### config.mk
export PLATFORM = ihp-sg13g2
export DESIGN_NAME = axi_stream_extract_header
export DESIGN_NICKNAME = d
export VERILOG_FILES = /design/src/rtl/axi_stream_extract_header.sv
export SDC_FILE = /design/constraint.sdc
export NUM_CORES = 1
export LEC_CHECK = 0
export ABC_AREA = 1
export BUFFER_PORTS_ARGS = -buffer_cell sg13g2_buf_2
export CAP_MARGIN = 20
export CORE_ASPECT_RATIO = 0.75
export CORE_MARGIN = 20
export CORE_UTILIZATION = 57
export CTS_BUF_LIST = sg13g2_buf_8 sg13g2_buf_16
export CTS_CLUSTER_DIAMETER = 100
export DETAILED_ROUTE_END_ITERATION = 6
export GPL_TIMING_DRIVEN = 0
export HOLD_SLACK_MARGIN = 0.1
export PLACE_DENSITY = 0.82
export RECOVER_POWER = 25
export SETUP_SLACK_MARGIN = 0.4
export SYNTH_ARGS = -nofsm -noshare
export SYNTH_HDL_FRONTEND = slang
export SYNTH_SLANG_ARGS = --single-unit
export TNS_END_PERCENT = 1
### constraint.sdc
create_clock -name clk -period 4.5 [get_ports clk]
set_input_delay 0.9 -clock clk [delete_from_list [all_inputs] [get_ports clk]]
set_output_delay 0.9 -clock clk [all_outputs]
set_load 0.02 [all_outputs]
### src/rtl/axi_stream_extract_header.sv
// Strips a 1..DATA_BYTE_WD byte header from each AXI-Stream packet, emits it on a
// side channel (LSB-aligned) and re-aligns the remaining payload to the MSB lane.
module axi_stream_extract_header #(
    parameter int DATA_WD      = 32,
    parameter int DATA_BYTE_WD = DATA_WD / 8,
    parameter int BYTE_CNT_WD  = $clog2(DATA_BYTE_WD)
) (
    input  logic                    clk,
    input  logic                    rst_n,
    input  logic                    valid_in,
    output logic                    ready_in,
    input  logic [DATA_WD-1:0]      data_in,
    input  logic [DATA_BYTE_WD-1:0] keep_in,
    input  logic                    last_in,
    input  logic [BYTE_CNT_WD-1:0]  byte_remove_cnt,
    output logic                    valid_out,
    input  logic                    ready_out,
    output logic [DATA_WD-1:0]      data_out,
    output logic [DATA_BYTE_WD-1:0] keep_out,
    output logic                    last_out,
    output logic                    valid_header,
    input  logic                    ready_header,
    output logic [DATA_WD-1:0]      data_header,
    output logic [DATA_BYTE_WD-1:0] keep_header
);
    localparam int CNT_W = BYTE_CNT_WD + 1;
    localparam int SH_W  = CNT_W + 3;
    localparam logic [CNT_W-1:0] BYTES = CNT_W'(DATA_BYTE_WD);

    typedef enum logic [1:0] {HDR, BODY, FLUSH} state_t;

    state_t                  state, state_nxt;
    logic                    active;
    logic [CNT_W-1:0]        h_q, h_in, h_cur, r_cur, n_in;
    logic [SH_W-1:0]         sh_h, sh_r;
    logic [DATA_WD-1:0]      res_q, pay_data;
    logic [DATA_BYTE_WD-1:0] flush_keep_q, res_keep, pay_keep;
    logic                    fire, long_last, hdr_free, pay_free;
    logic                    hdr_load, pay_load, pay_last;

    function automatic logic [CNT_W-1:0] byte_count(input logic [DATA_BYTE_WD-1:0] keep);
        logic [CNT_W-1:0] cnt;
        cnt = '0;
        for (int i = 0; i < DATA_BYTE_WD; i++) cnt = cnt + CNT_W'(keep[i]);
        return cnt;
    endfunction

    // H comes straight from the input during the first beat, from the latch afterwards.
    assign h_in      = CNT_W'(byte_remove_cnt) + CNT_W'(1);
    assign h_cur     = (state == HDR) ? h_in : h_q;
    assign r_cur     = BYTES - h_cur;
    assign sh_h      = {h_cur, 3'b000};
    assign sh_r      = {r_cur, 3'b000};
    assign n_in      = byte_count(keep_in);
    assign long_last = last_in && (n_in > h_cur);
    assign res_keep  = ~({DATA_BYTE_WD{1'b1}} >> r_cur);
    assign hdr_free  = !valid_header || ready_header;
    assign pay_free  = !valid_out || ready_out;
    assign fire      = valid_in && ready_in;

    always_comb begin
        ready_in = 1'b0;
        case (state)
            HDR:     ready_in = active && hdr_free && pay_free;
            BODY:    ready_in = pay_free;
            default: ready_in = 1'b0;
        endcase
    end

    always_ff @(posedge clk or negedge rst_n) begin
        if (!rst_n) begin
            state  <= HDR;
            active <= 1'b0;
        end else begin
            state  <= state_nxt;
            active <= 1'b1;
        end
    end

    always_comb begin
        state_nxt = state;
        hdr_load  = 1'b0;
        pay_load  = 1'b0;
        pay_last  = 1'b0;
        pay_data  = res_q;
        pay_keep  = flush_keep_q;
        case (state)
            HDR: begin
                pay_data = data_in << sh_h;
                pay_keep = keep_in << h_cur;
                if (fire) begin
                    hdr_load = 1'b1;
                    if (!last_in) begin
                        state_nxt = BODY;
                    end else if (long_last) begin
                        pay_load = 1'b1;
                        pay_last = 1'b1;
                    end
                end
            end
            BODY: begin
                pay_data = res_q | (data_in >> sh_r);
                pay_keep = res_keep | (keep_in >> r_cur);
                if (fire) begin
                    pay_load = 1'b1;
                    if (last_in) begin
                        pay_last  = !long_last;
                        state_nxt = long_last ? FLUSH : HDR;
                    end
                end
            end
            FLUSH: begin
                if (pay_free) begin
                    pay_load  = 1'b1;
                    pay_last  = 1'b1;
                    state_nxt = HDR;
                end
            end
            default: state_nxt = HDR;
        endcase
    end

    // Residue is kept MSB-aligned so it ORs directly onto the next beat's top H bytes.
    always_ff @(posedge clk or negedge rst_n) begin
        if (!rst_n) begin
            h_q          <= '0;
            res_q        <= '0;
            flush_keep_q <= '0;
        end else if (fire) begin
            res_q        <= data_in << sh_h;
            flush_keep_q <= keep_in << h_cur;
            if (hdr_load) h_q <= h_in;
        end
    end

    always_ff @(posedge clk or negedge rst_n) begin
        if (!rst_n) begin
            valid_out <= 1'b0;
            data_out  <= '0;
            keep_out  <= '0;
            last_out  <= 1'b0;
        end else if (pay_load) begin
            valid_out <= 1'b1;
            data_out  <= pay_data;
            keep_out  <= pay_keep;
            last_out  <= pay_last;
        end else if (ready_out) begin
            valid_out <= 1'b0;
        end
    end

    always_ff @(posedge clk or negedge rst_n) begin
        if (!rst_n) begin
            valid_header <= 1'b0;
            data_header  <= '0;
            keep_header  <= '0;
        end else if (hdr_load) begin
            valid_header <= 1'b1;
            data_header  <= data_in >> sh_r;
            keep_header  <= keep_in >> r_cur;
        end else if (ready_header) begin
            valid_header <= 1'b0;
        end
    end
endmodule

Word level (Yosys, flattened, before mapping)

Index checks and enable logic that the tools add are counted.

Output and inout bits: 76
Input bits: 44
Register bits: 117
Word-level logic and storage cells: 72

Bitwise operators: 3
Muxes and demuxes: 25
Shift operators: 5
Add/subtract/negate cells: 5
Order comparisons: 1
Reductions and logical operators: 14
Equal/unequal tests: 7

Operators by type and width:

| kind                | number |
|---|---|
| $pmux 32 s2         | 1 |
| $or 32x32->32       | 1 |
| $shl 32x6->32       | 1 |
| $shr 32x6->32       | 1 |
| $mux 1              | 12 |
| $mux 2              | 6 |
| $ne 2x2->1 const B  | 5 |
| $pmux 4 s2          | 1 |
| $pmux 1 s3          | 2 |
| $pmux 2 s3          | 1 |
| $reduce_and 5->1    | 1 |
| $logic_and 1x1->1   | 4 |
| $not 4->4           | 1 |
| $or 4x4->4          | 1 |
| $reduce_bool 2->1   | 2 |
| $shl 4x3->4         | 1 |
| $shr 4x3->4         | 1 |
| $shr 4x3->4 const A | 1 |
| $add 2x1->3         | 1 |
| $add 2x1->3 const B | 1 |
| $add 3x1->3         | 1 |
| $gt 3x3->1          | 1 |
| $logic_not 1->1     | 3 |
| $mux 3              | 1 |
| other kinds (8)     | 9 |

Longest topological paths before layout

Gate-level depths: netlist (run 1).

Depth after elaboration: 10
Mapped depth: 17
Gate-level depth less buffers: 14

Worst setup path before layout (run 1)

OpenSTA, ideal clock, no wires.

Path kind: input-to-output
Start: in ready_header
End: out ready_in
Path slack: 2.442 ns
Stages on the path: 3
Path buffers: 0
Arrival: 1.158 ns
Data required time: 3.600 ns
Path through: o21ai_1 -> nand2_1 -> and2_1

Longest elaborated chain between the ends: 4

Ends and longest elaborated chain:

| element                         | line | RTL |
|---|---|---|
| start, declared                 | 22   | `input logic ready_header,` |
| $logic_or 1x1->1                | 57   | `assign hdr_free = !valid_header \|\| ready_header;` |
| $logic_and 1x1->1 (2 in series) | 64   | `HDR: ready_in = active && hdr_free && pay_free;` |
| $pmux 1 s2                      | 63   | `case (state)` |
| end, declared                   | 11   | `output logic ready_in,` |

No other way between the ends.

Worst setup path after layout (run 1)

Start: reg state[1]
End: reg data_out[10]

Longest elaborated chain between the ends: 8
Elaborated cells on any way between the ends: 18
Classes of those cells: add/sub (1); order compare (1); eq/ne (2); shift (2); mux (8); bitwise (1); reduce/logical (3)

Ends and longest elaborated chain:

| element                                                             | line | RTL |
|---|---|---|
| start, declared                                                     | 32   | `state_t state, state_nxt;` |
| start signal, assigned                                              | 75   | `state <= state_nxt;` |
| parallel branches: the longest is 8 deep, another holds $sub 3x3->3 | -    |  |
| end signal, assigned                                                | 144  | `data_out <= pay_data;` |
| end, declared                                                       | 18   | `output logic [DATA_WD-1:0] data_out,` |

Parallel ways; which one is timed is not known.
A chain may end at the register's enable or synchronous reset.

==> impl_metrics.toml, run 1 <==
[critical_path]
cp_slowest_cell = "dfrbpq_1"
r2r-end = "data_out[10]"
cp.required_ns = 4.75
r2r-start = "state[1]"
cp.arrival_ns = 2.92
worst_setup_path_end_kind = "flop"
cpMostUsedCell = "nand2_1"
startpoint = "state[1]"
cpLargestDelayFamily = "buffers and inverters"
crit_buf_inv = 9
cpPeakStageDelay_ns = 0.21
start_kind = "flop"
critPathKind = "flop to flop"
critical_path.max_fanout = 8
r2r_slack_ns = 1.83
crit_chain = "buf_8, buf_1, nor2_2, buf_8, nand2_1, nand2_1, buf_8, buf_1, nand2_1, nand2_1, buf_4, buf_1, buf_8, buf_1, nand3_1, nand2_1, nand2_1, nand2_1, nand3_1, nand2_1"
r2r_cells = 20

[synthesis]
netlist_area_um2 = 12190
yosys_warnings = 1
synth_top_cell_area_share = 0.4704
yosysTopAreaCell = "dfrbpq_1"
synth_compound_area_frac = 0.1237
synth-xor-area-share = 0.001191
ys_types = 29
ys_seq_elements = 117
yosysSeqAreaShare = 0.4704
synth.area.top_cells = "dfrbpq_1 47%, nand2_1 13%, o21ai_1 5.4%, nor2_1 5.0%, nand3_1 3.9%"
syn_area_per_cell_um2 = 14.24
synth_simple_gate_area_frac = 0.2737
netlist_instances = 856
synthMuxAreaShare = 0.03723
synth_comb_area_leader = "simple AND/OR/NAND/NOR gates"
syn_nets = 900

[detailed_routing]
via_count = 6923
first_iter_violations = 522
drc_errors = 0
via_per_inst = 6.254
dr.pass1.iters = 4
detail_route.wirelength_um = 33420
wl_per_cell_um = 30.19
antenna_left = 0

[floorplanning]
coreArea_um2 = 20380
die_w_um = 208.8
rows = 32
die-area_um2 = 34800
die_h_um = 166.6
initial_utilization = 0.5979
tap_cells = 0
ios = 120

[global_route]
track_usage = 0.1272
metal2_usage = 0.2947
gr-total-overflow = 0
top_usage_layer = "Metal2"
grt_pass1_wl_um = 49680
first_global_vias = 6942
grt_use_metal4 = 0.01108
grt_start_max_net_pins = 17
antenna_found_initial = 0
use_metal3 = 0.2134

[run]
max_cap_violations = 0

[sta]
drv_fanout = 1
fmax_mhz = 374.6
finalHoldViolCount = 0
rsz0062_at_grt = "false"
tns_ns = 0
fin_ws_ns = 1.830
worstMarginPinSlew_ns = 0.3158
finClkSkew_ns = 0.02188
period_minus_slack_ns = 2.670
max_slew_margin = 0.8740
fin_crit_sh = 0.5933
drv_slew = 0
setup_violations = 0

[clocking]
worstSkewPairLatency_ns = 0.38
hold_buffers = 0
cts_sinks = 117
cts_setup_buffers = 0
root_buffer = "buf_8"
path_clk_slew_ns = 0.02
clockBufferDepth = 3
cts_tree = "built"
htree_levels = 5
cts_resized = 0
cts_buffers = 49

[min_path]
min_path_cells = 2
hp-start = "keep_out[0]"
hp-class = "flop to flop"
min_to = "keep_out[0]"

[layout]
n_antenna_cell = 0
synthToLayoutAreaGrowth_pct = 25.97
multi_input_area_um2 = 5311
nNetsFinal = 1142
fillers = 946
ff_latch_area_um2 = 5732
drive_gt1_frac = 0.2087

[placed_design]
dp_worst_setup_slack_ns = 1.671
dp_hpwl_um = 26190
io_buffers = 119
gp_congestion = 0.5249

[outcome]
violations = "fanout limit"
status = "finished with violations"

[power_and_ir_drop]
power_density_nw_per_um2 = 391.1
cellLeakagePower_nw = 428.1
vdd_drop_max_uv = 11230
[how the worst max path moves through the flow]
stage	endpoint	cells past startpoint
4_1_cts	data_out[26]	19
3_5_place_dp	data_out[31]	17
6_report	data_out[10]	20
3_3_place_gp	keep_out[1]	1
2_1_floorplan	ready_in	3
5_1_grt	data_out[26]	20
[cells by family (layout without fill, tap and decap cells)]
group | after synthesis | after routing
and+or+nand+nor | 421 | 421
AOI/OAI and AO/OA | 156 | 156
buffers and inverters | 135 | 386
DFF | 117 | 117
muxes | 25 | 25
other | 1 | 1
xor gates and xnor gates | 1 | 1
[flip-flops by register name, indices dropped and copies added (netlist names)]
register,count
flush_keep_q,4
last_out,1
keep_out,4
data_out,32
active,1
valid_out,1
valid_header,1
data_header,32
keep_header,4
res_q,32
h_q,3
state,2
[Yosys cell counts (all sizes together)]
library cell / number
mux2: 25
o21ai: 72
tiehi: 1
buf: 53
xnor2: 1
nor2b: 23
inv: 82
and2: 9
a22oi: 21
nand2: 229
a21oi: 54
nand4: 4
dfrbpq: 117
nor3: 13
nand3: 52
nor2: 89
nor4: 1
nand2b: 1
a21o: 9
[area by class of cell]
type | count | share of cell area
clock inverters | 11 | 0.003901
inverters | 82 | 0.03109
multi-input cells | 603 | 0.3460
plain buffers | 53 | 0.04291
clock buffers | 49 | 0.09799
flip-flops and latches | 117 | 0.3734
repair buffers | 191 | 0.1043
tie cells | 1 | 0.0004728
[cells in the final DEF (no fill, tap or decap), drive strengths merged, types with 4 or more instances in the layout]
| cell | n |
|---|---|
| nor2b | 23 |
| o21ai | 72 |
| a22oi | 21 |
| mux2 | 25 |
| nor3 | 13 |
| a21oi | 54 |
| a21o | 9 |
| nand3 | 52 |
| buf | 293 |
| nand4 | 4 |
| nor2 | 89 |
| nand2 | 229 |
| and2 | 9 |
| inv | 93 |
| dfrbpq | 117 |
[power breakdown]
part           internal (W)  switching (W)
logic              0.000864        0.00147
clock network       0.00106       0.000426
registers           0.00204       0.000146
total               0.00397        0.00204
[stage by stage]
stage	power (W)	utilization	hold WS, ns	cells	instance area [um^2]
after floorplan	0.003613	-	0.2680	856	12190
after global placement	0.004303	0.6509	0.2815	975	13270
after detailed placement	0.004458	0.6765	0.2824	1047	13790
after CTS	0.005969	0.7533	0.2905	1107	15350
after global routing	0.006284	0.7532	0.2990	1107	15350
final	0.006003	0.7532	0.2911	1107	15350
[routing by layer]
metal / part of all wire / wire length, um
Metal3: 0.46 / 15510
Metal5: 0.0068 / 227
Metal2: 0.45 / 14970
Metal4: 0.081 / 2715
[worst reg2reg max path, stage by stage (launching register included)]
cell and delay (ns):
dfrbpq_1 0.21, buf_8 0.09, buf_1 0.19, nor2_2 0.14, buf_8 0.11, nand2_1 0.05
nand2_1 0.06, buf_8 0.08, buf_1 0.20, nand2_1 0.16, nand2_1 0.08, buf_4 0.10
buf_1 0.20, buf_8 0.13, buf_1 0.19, nand3_1 0.15, nand2_1 0.12, nand2_1 0.10
nand2_1 0.05, nand3_1 0.09, nand2_1 0.05
Note: power is estimated with default switching activity, not from simulation.
==> run 2: changes to the inputs <==
Settings changed: CORE_UTILIZATION 57 to 52, PLACE_DENSITY 0.82 to 0.79.
Clock period 4.5 ns to 2.3 ns, I/O delays scaled along.
==> impl_metrics.toml, run 2 (same netlist as run 1, synthesis figures left out) <==
[sta]
finClkSkew_ns = 0.008184
max_slew_margin = 0.8865
fin_hold_ws_ns = 0.2442
fmax_mhz = 531.0
worstMarginPinSlew_ns = 0.2846
setup_violations = 0
rsz0062_at_grt = "true"
period_minus_slack_ns = 1.883
drv_fanout = 1
finalHoldViolCount = 0
drv_slew = 0
fin_ws_ns = 0.4168
fin_crit_sh = 0.8188

[power_and_ir_drop]
power_density_nw_per_um2 = 764.3
vdd_drop_max_uv = 26920
p_sw_frac = 0.3366
power.share.combinational = 0.402
intPower_w = 0.007974
p_sw_w = 0.004046
clkPwrFrac = 0.242
pwr-share-seq = 0.356
cellLeakagePower_nw = 554.1

[global_route]
gr-total-overflow = 0
track_usage = 0.1196
antenna_found_initial = 0
grt_pass1_wl_um = 49780
grt_start_max_net_pins = 17
first_global_vias = 6812

[floorplanning]
tap_cells = 0
die-area_um2 = 37410
die_w_um = 216.8
die_h_um = 172.6
ios = 120
coreArea_um2 = 22640
rows = 34
initial_utilization = 0.5382

[critical_path]
critPathKind = "flop to flop"
cp.required_ns = 2.54
worst_setup_path_end_kind = "flop"
cp.arrival_ns = 2.12
cpPeakStageDelay_ns = 0.21
crit_chain = "buf_8, buf_8, nor2_2, buf_8, nand2_1, nand2_2, inv_2, nor2_1, buf_2, buf_2, buf_1, a22oi_1, a21oi_1, nand2_1, o21ai_1"
cp_slowest_cell = "buf_1"
cpMostUsedCell = "buf_8"
start_kind = "flop"
critical_path.max_fanout = 8
r2r_slack_ns = 0.42

[layout]
layout_commonest_cell = "nand2_1"
post-route-util = 0.6947
mostFrequentLayoutCells = "206 x nand2_1, 132 x buf_2, 116 x dfrbpq_1"
n_antenna_cell = 0
fin_cells = 1120
fillers = 1115
reg_top3 = "data_header: 32 flops, data_out: 32 flops, res_q: 32 flops"
drive_gt1_frac = 0.2357
synthToLayoutAreaGrowth_pct = 29.06
nNetsFinal = 1155
multi_input_area_um2 = 5367
ff_latch_area_um2 = 5734

[detailed_routing]
first_iter_violations = 460
wl_per_cell_um = 30.18
via_count = 6937
detail_route.wirelength_um = 33800
dr.pass1.iters = 5
antenna_left = 0
via_per_inst = 6.194
drc_errors = 0

[clocking]
root_buffer = "buf_8"
path_clk_slew_ns = 0.02
htree_levels = 5
clockBufferDepth = 3
cts_buffers = 49
cts_sinks = 117
worstSkewPairLatency_ns = 0.37
cts_tree = "built"
hold_buffers = 0

[min_path]
hp-class = "input port to flop"

[placed_design]
dp_worst_setup_slack_ns = -0.2788
io_buffers = 119
dp_hpwl_um = 26280
gp_congestion = 0.5399
dp.cells = 1046

[outcome]
status = "finished with violations"
violations = "fanout limit"

[run]
max_cap_violations = 0
==> run 2: cell types whose count changed in the layout (fill, tap and decap cells not counted) <==
cell / before / now
dfrbpq_1: 117 / 116
buf_8: 47 / 52
dfrbpq_2: 0 / 1
buf_16: 16 / 18
a21oi_1: 50 / 49
buf_2: 131 / 132
nor2_1: 84 / 83
nor2_2: 5 / 6
nand2_2: 10 / 23
a21oi_2: 4 / 5
buf_4: 3 / 12
buf_1: 96 / 92
nand2_1: 219 / 206
==> run 2: final timing paths <==
path	startpoint	to	depth (start not counted)
worst max register to register	state[1]	data_out[26]	15
worst max-delay path	state[1]	data_out[26]	15
min in group asynchronous	rst_n	res_q[5]	2
worst min-delay path	last_in	state[0]	2
max in group asynchronous	rst_n	res_q[13]	5
worst min register to register	data_out[7]	data_out[7]	2
==> run 2: area by class of cell <==
class / instances / area share
Sequential cell: 117 / 0.3646
Multi-Input combinational cell: 603 / 0.3413
Timing Repair Buffer: 204 / 0.1219
Clock buffer: 49 / 0.09564
Buffer: 53 / 0.04199
Inverter: 82 / 0.03034
Clock inverter: 11 / 0.003807
Tie cell: 1 / 0.0004615
==> run 2: power groups by stage <==
stage	Sequential, W	Clock (W)	Combinational [W]
3_5_place_dp	0.00429	0	0.00442
6_report	0.00428	0.00291	0.00483
5_1_grt	0.00434	0.00302	0.00520
3_3_place_gp	0.00428	0	0.00414
4_1_cts	0.00428	0.00291	0.00468
2_1_floorplan	0.00456	0	0.00251
==> run 2: metrics by stage <==
step | setup TNS (ns) | power (W) | instance area [um^2]
floorplan | 0 | 0.007069 | 12190
finish | 0 | 0.01202 | 15730
global route | 0 | 0.01257 | 15730
CTS | 0 | 0.01187 | 15590
detailed placement | -6.822 | 0.008717 | 13780
global placement | 0 | 0.008420 | 13270
==> run 2: worst max-delay path: cells and delay by family, from the launching register on <==
| family | cells | cell delay (ns) |
|---|---|---|
| AOI/OAI and AO/OA | 3 | 0.42 |
| buffers and inverters | 7 | 0.79 |
| and+or+nand+nor | 5 | 0.35 |
| DFF | 1 | 0.19 |
==> run 2: repair_timing <==
action,in CTS,in global routing
cloned,0,0
resized for setup,47,19
setup buffers,8,6
endpoints found under the hold margin,0,0
pin swaps,6,6
setup endpoints to repair,100,61
==> run 2: metal layers <==
metal | global-route usage | share of wire | vias to the layer above | wire length [um]
Metal1 | - | - | 3377 | -
Metal2 | 0.2924 | 0.47 | 3185 | 15780
Metal3 | 0.1948 | 0.46 | 363 | 15410
Metal4 | 0.004791 | 0.074 | 12 | 2491
Metal5 | 0 | 0.0036 | - | 121
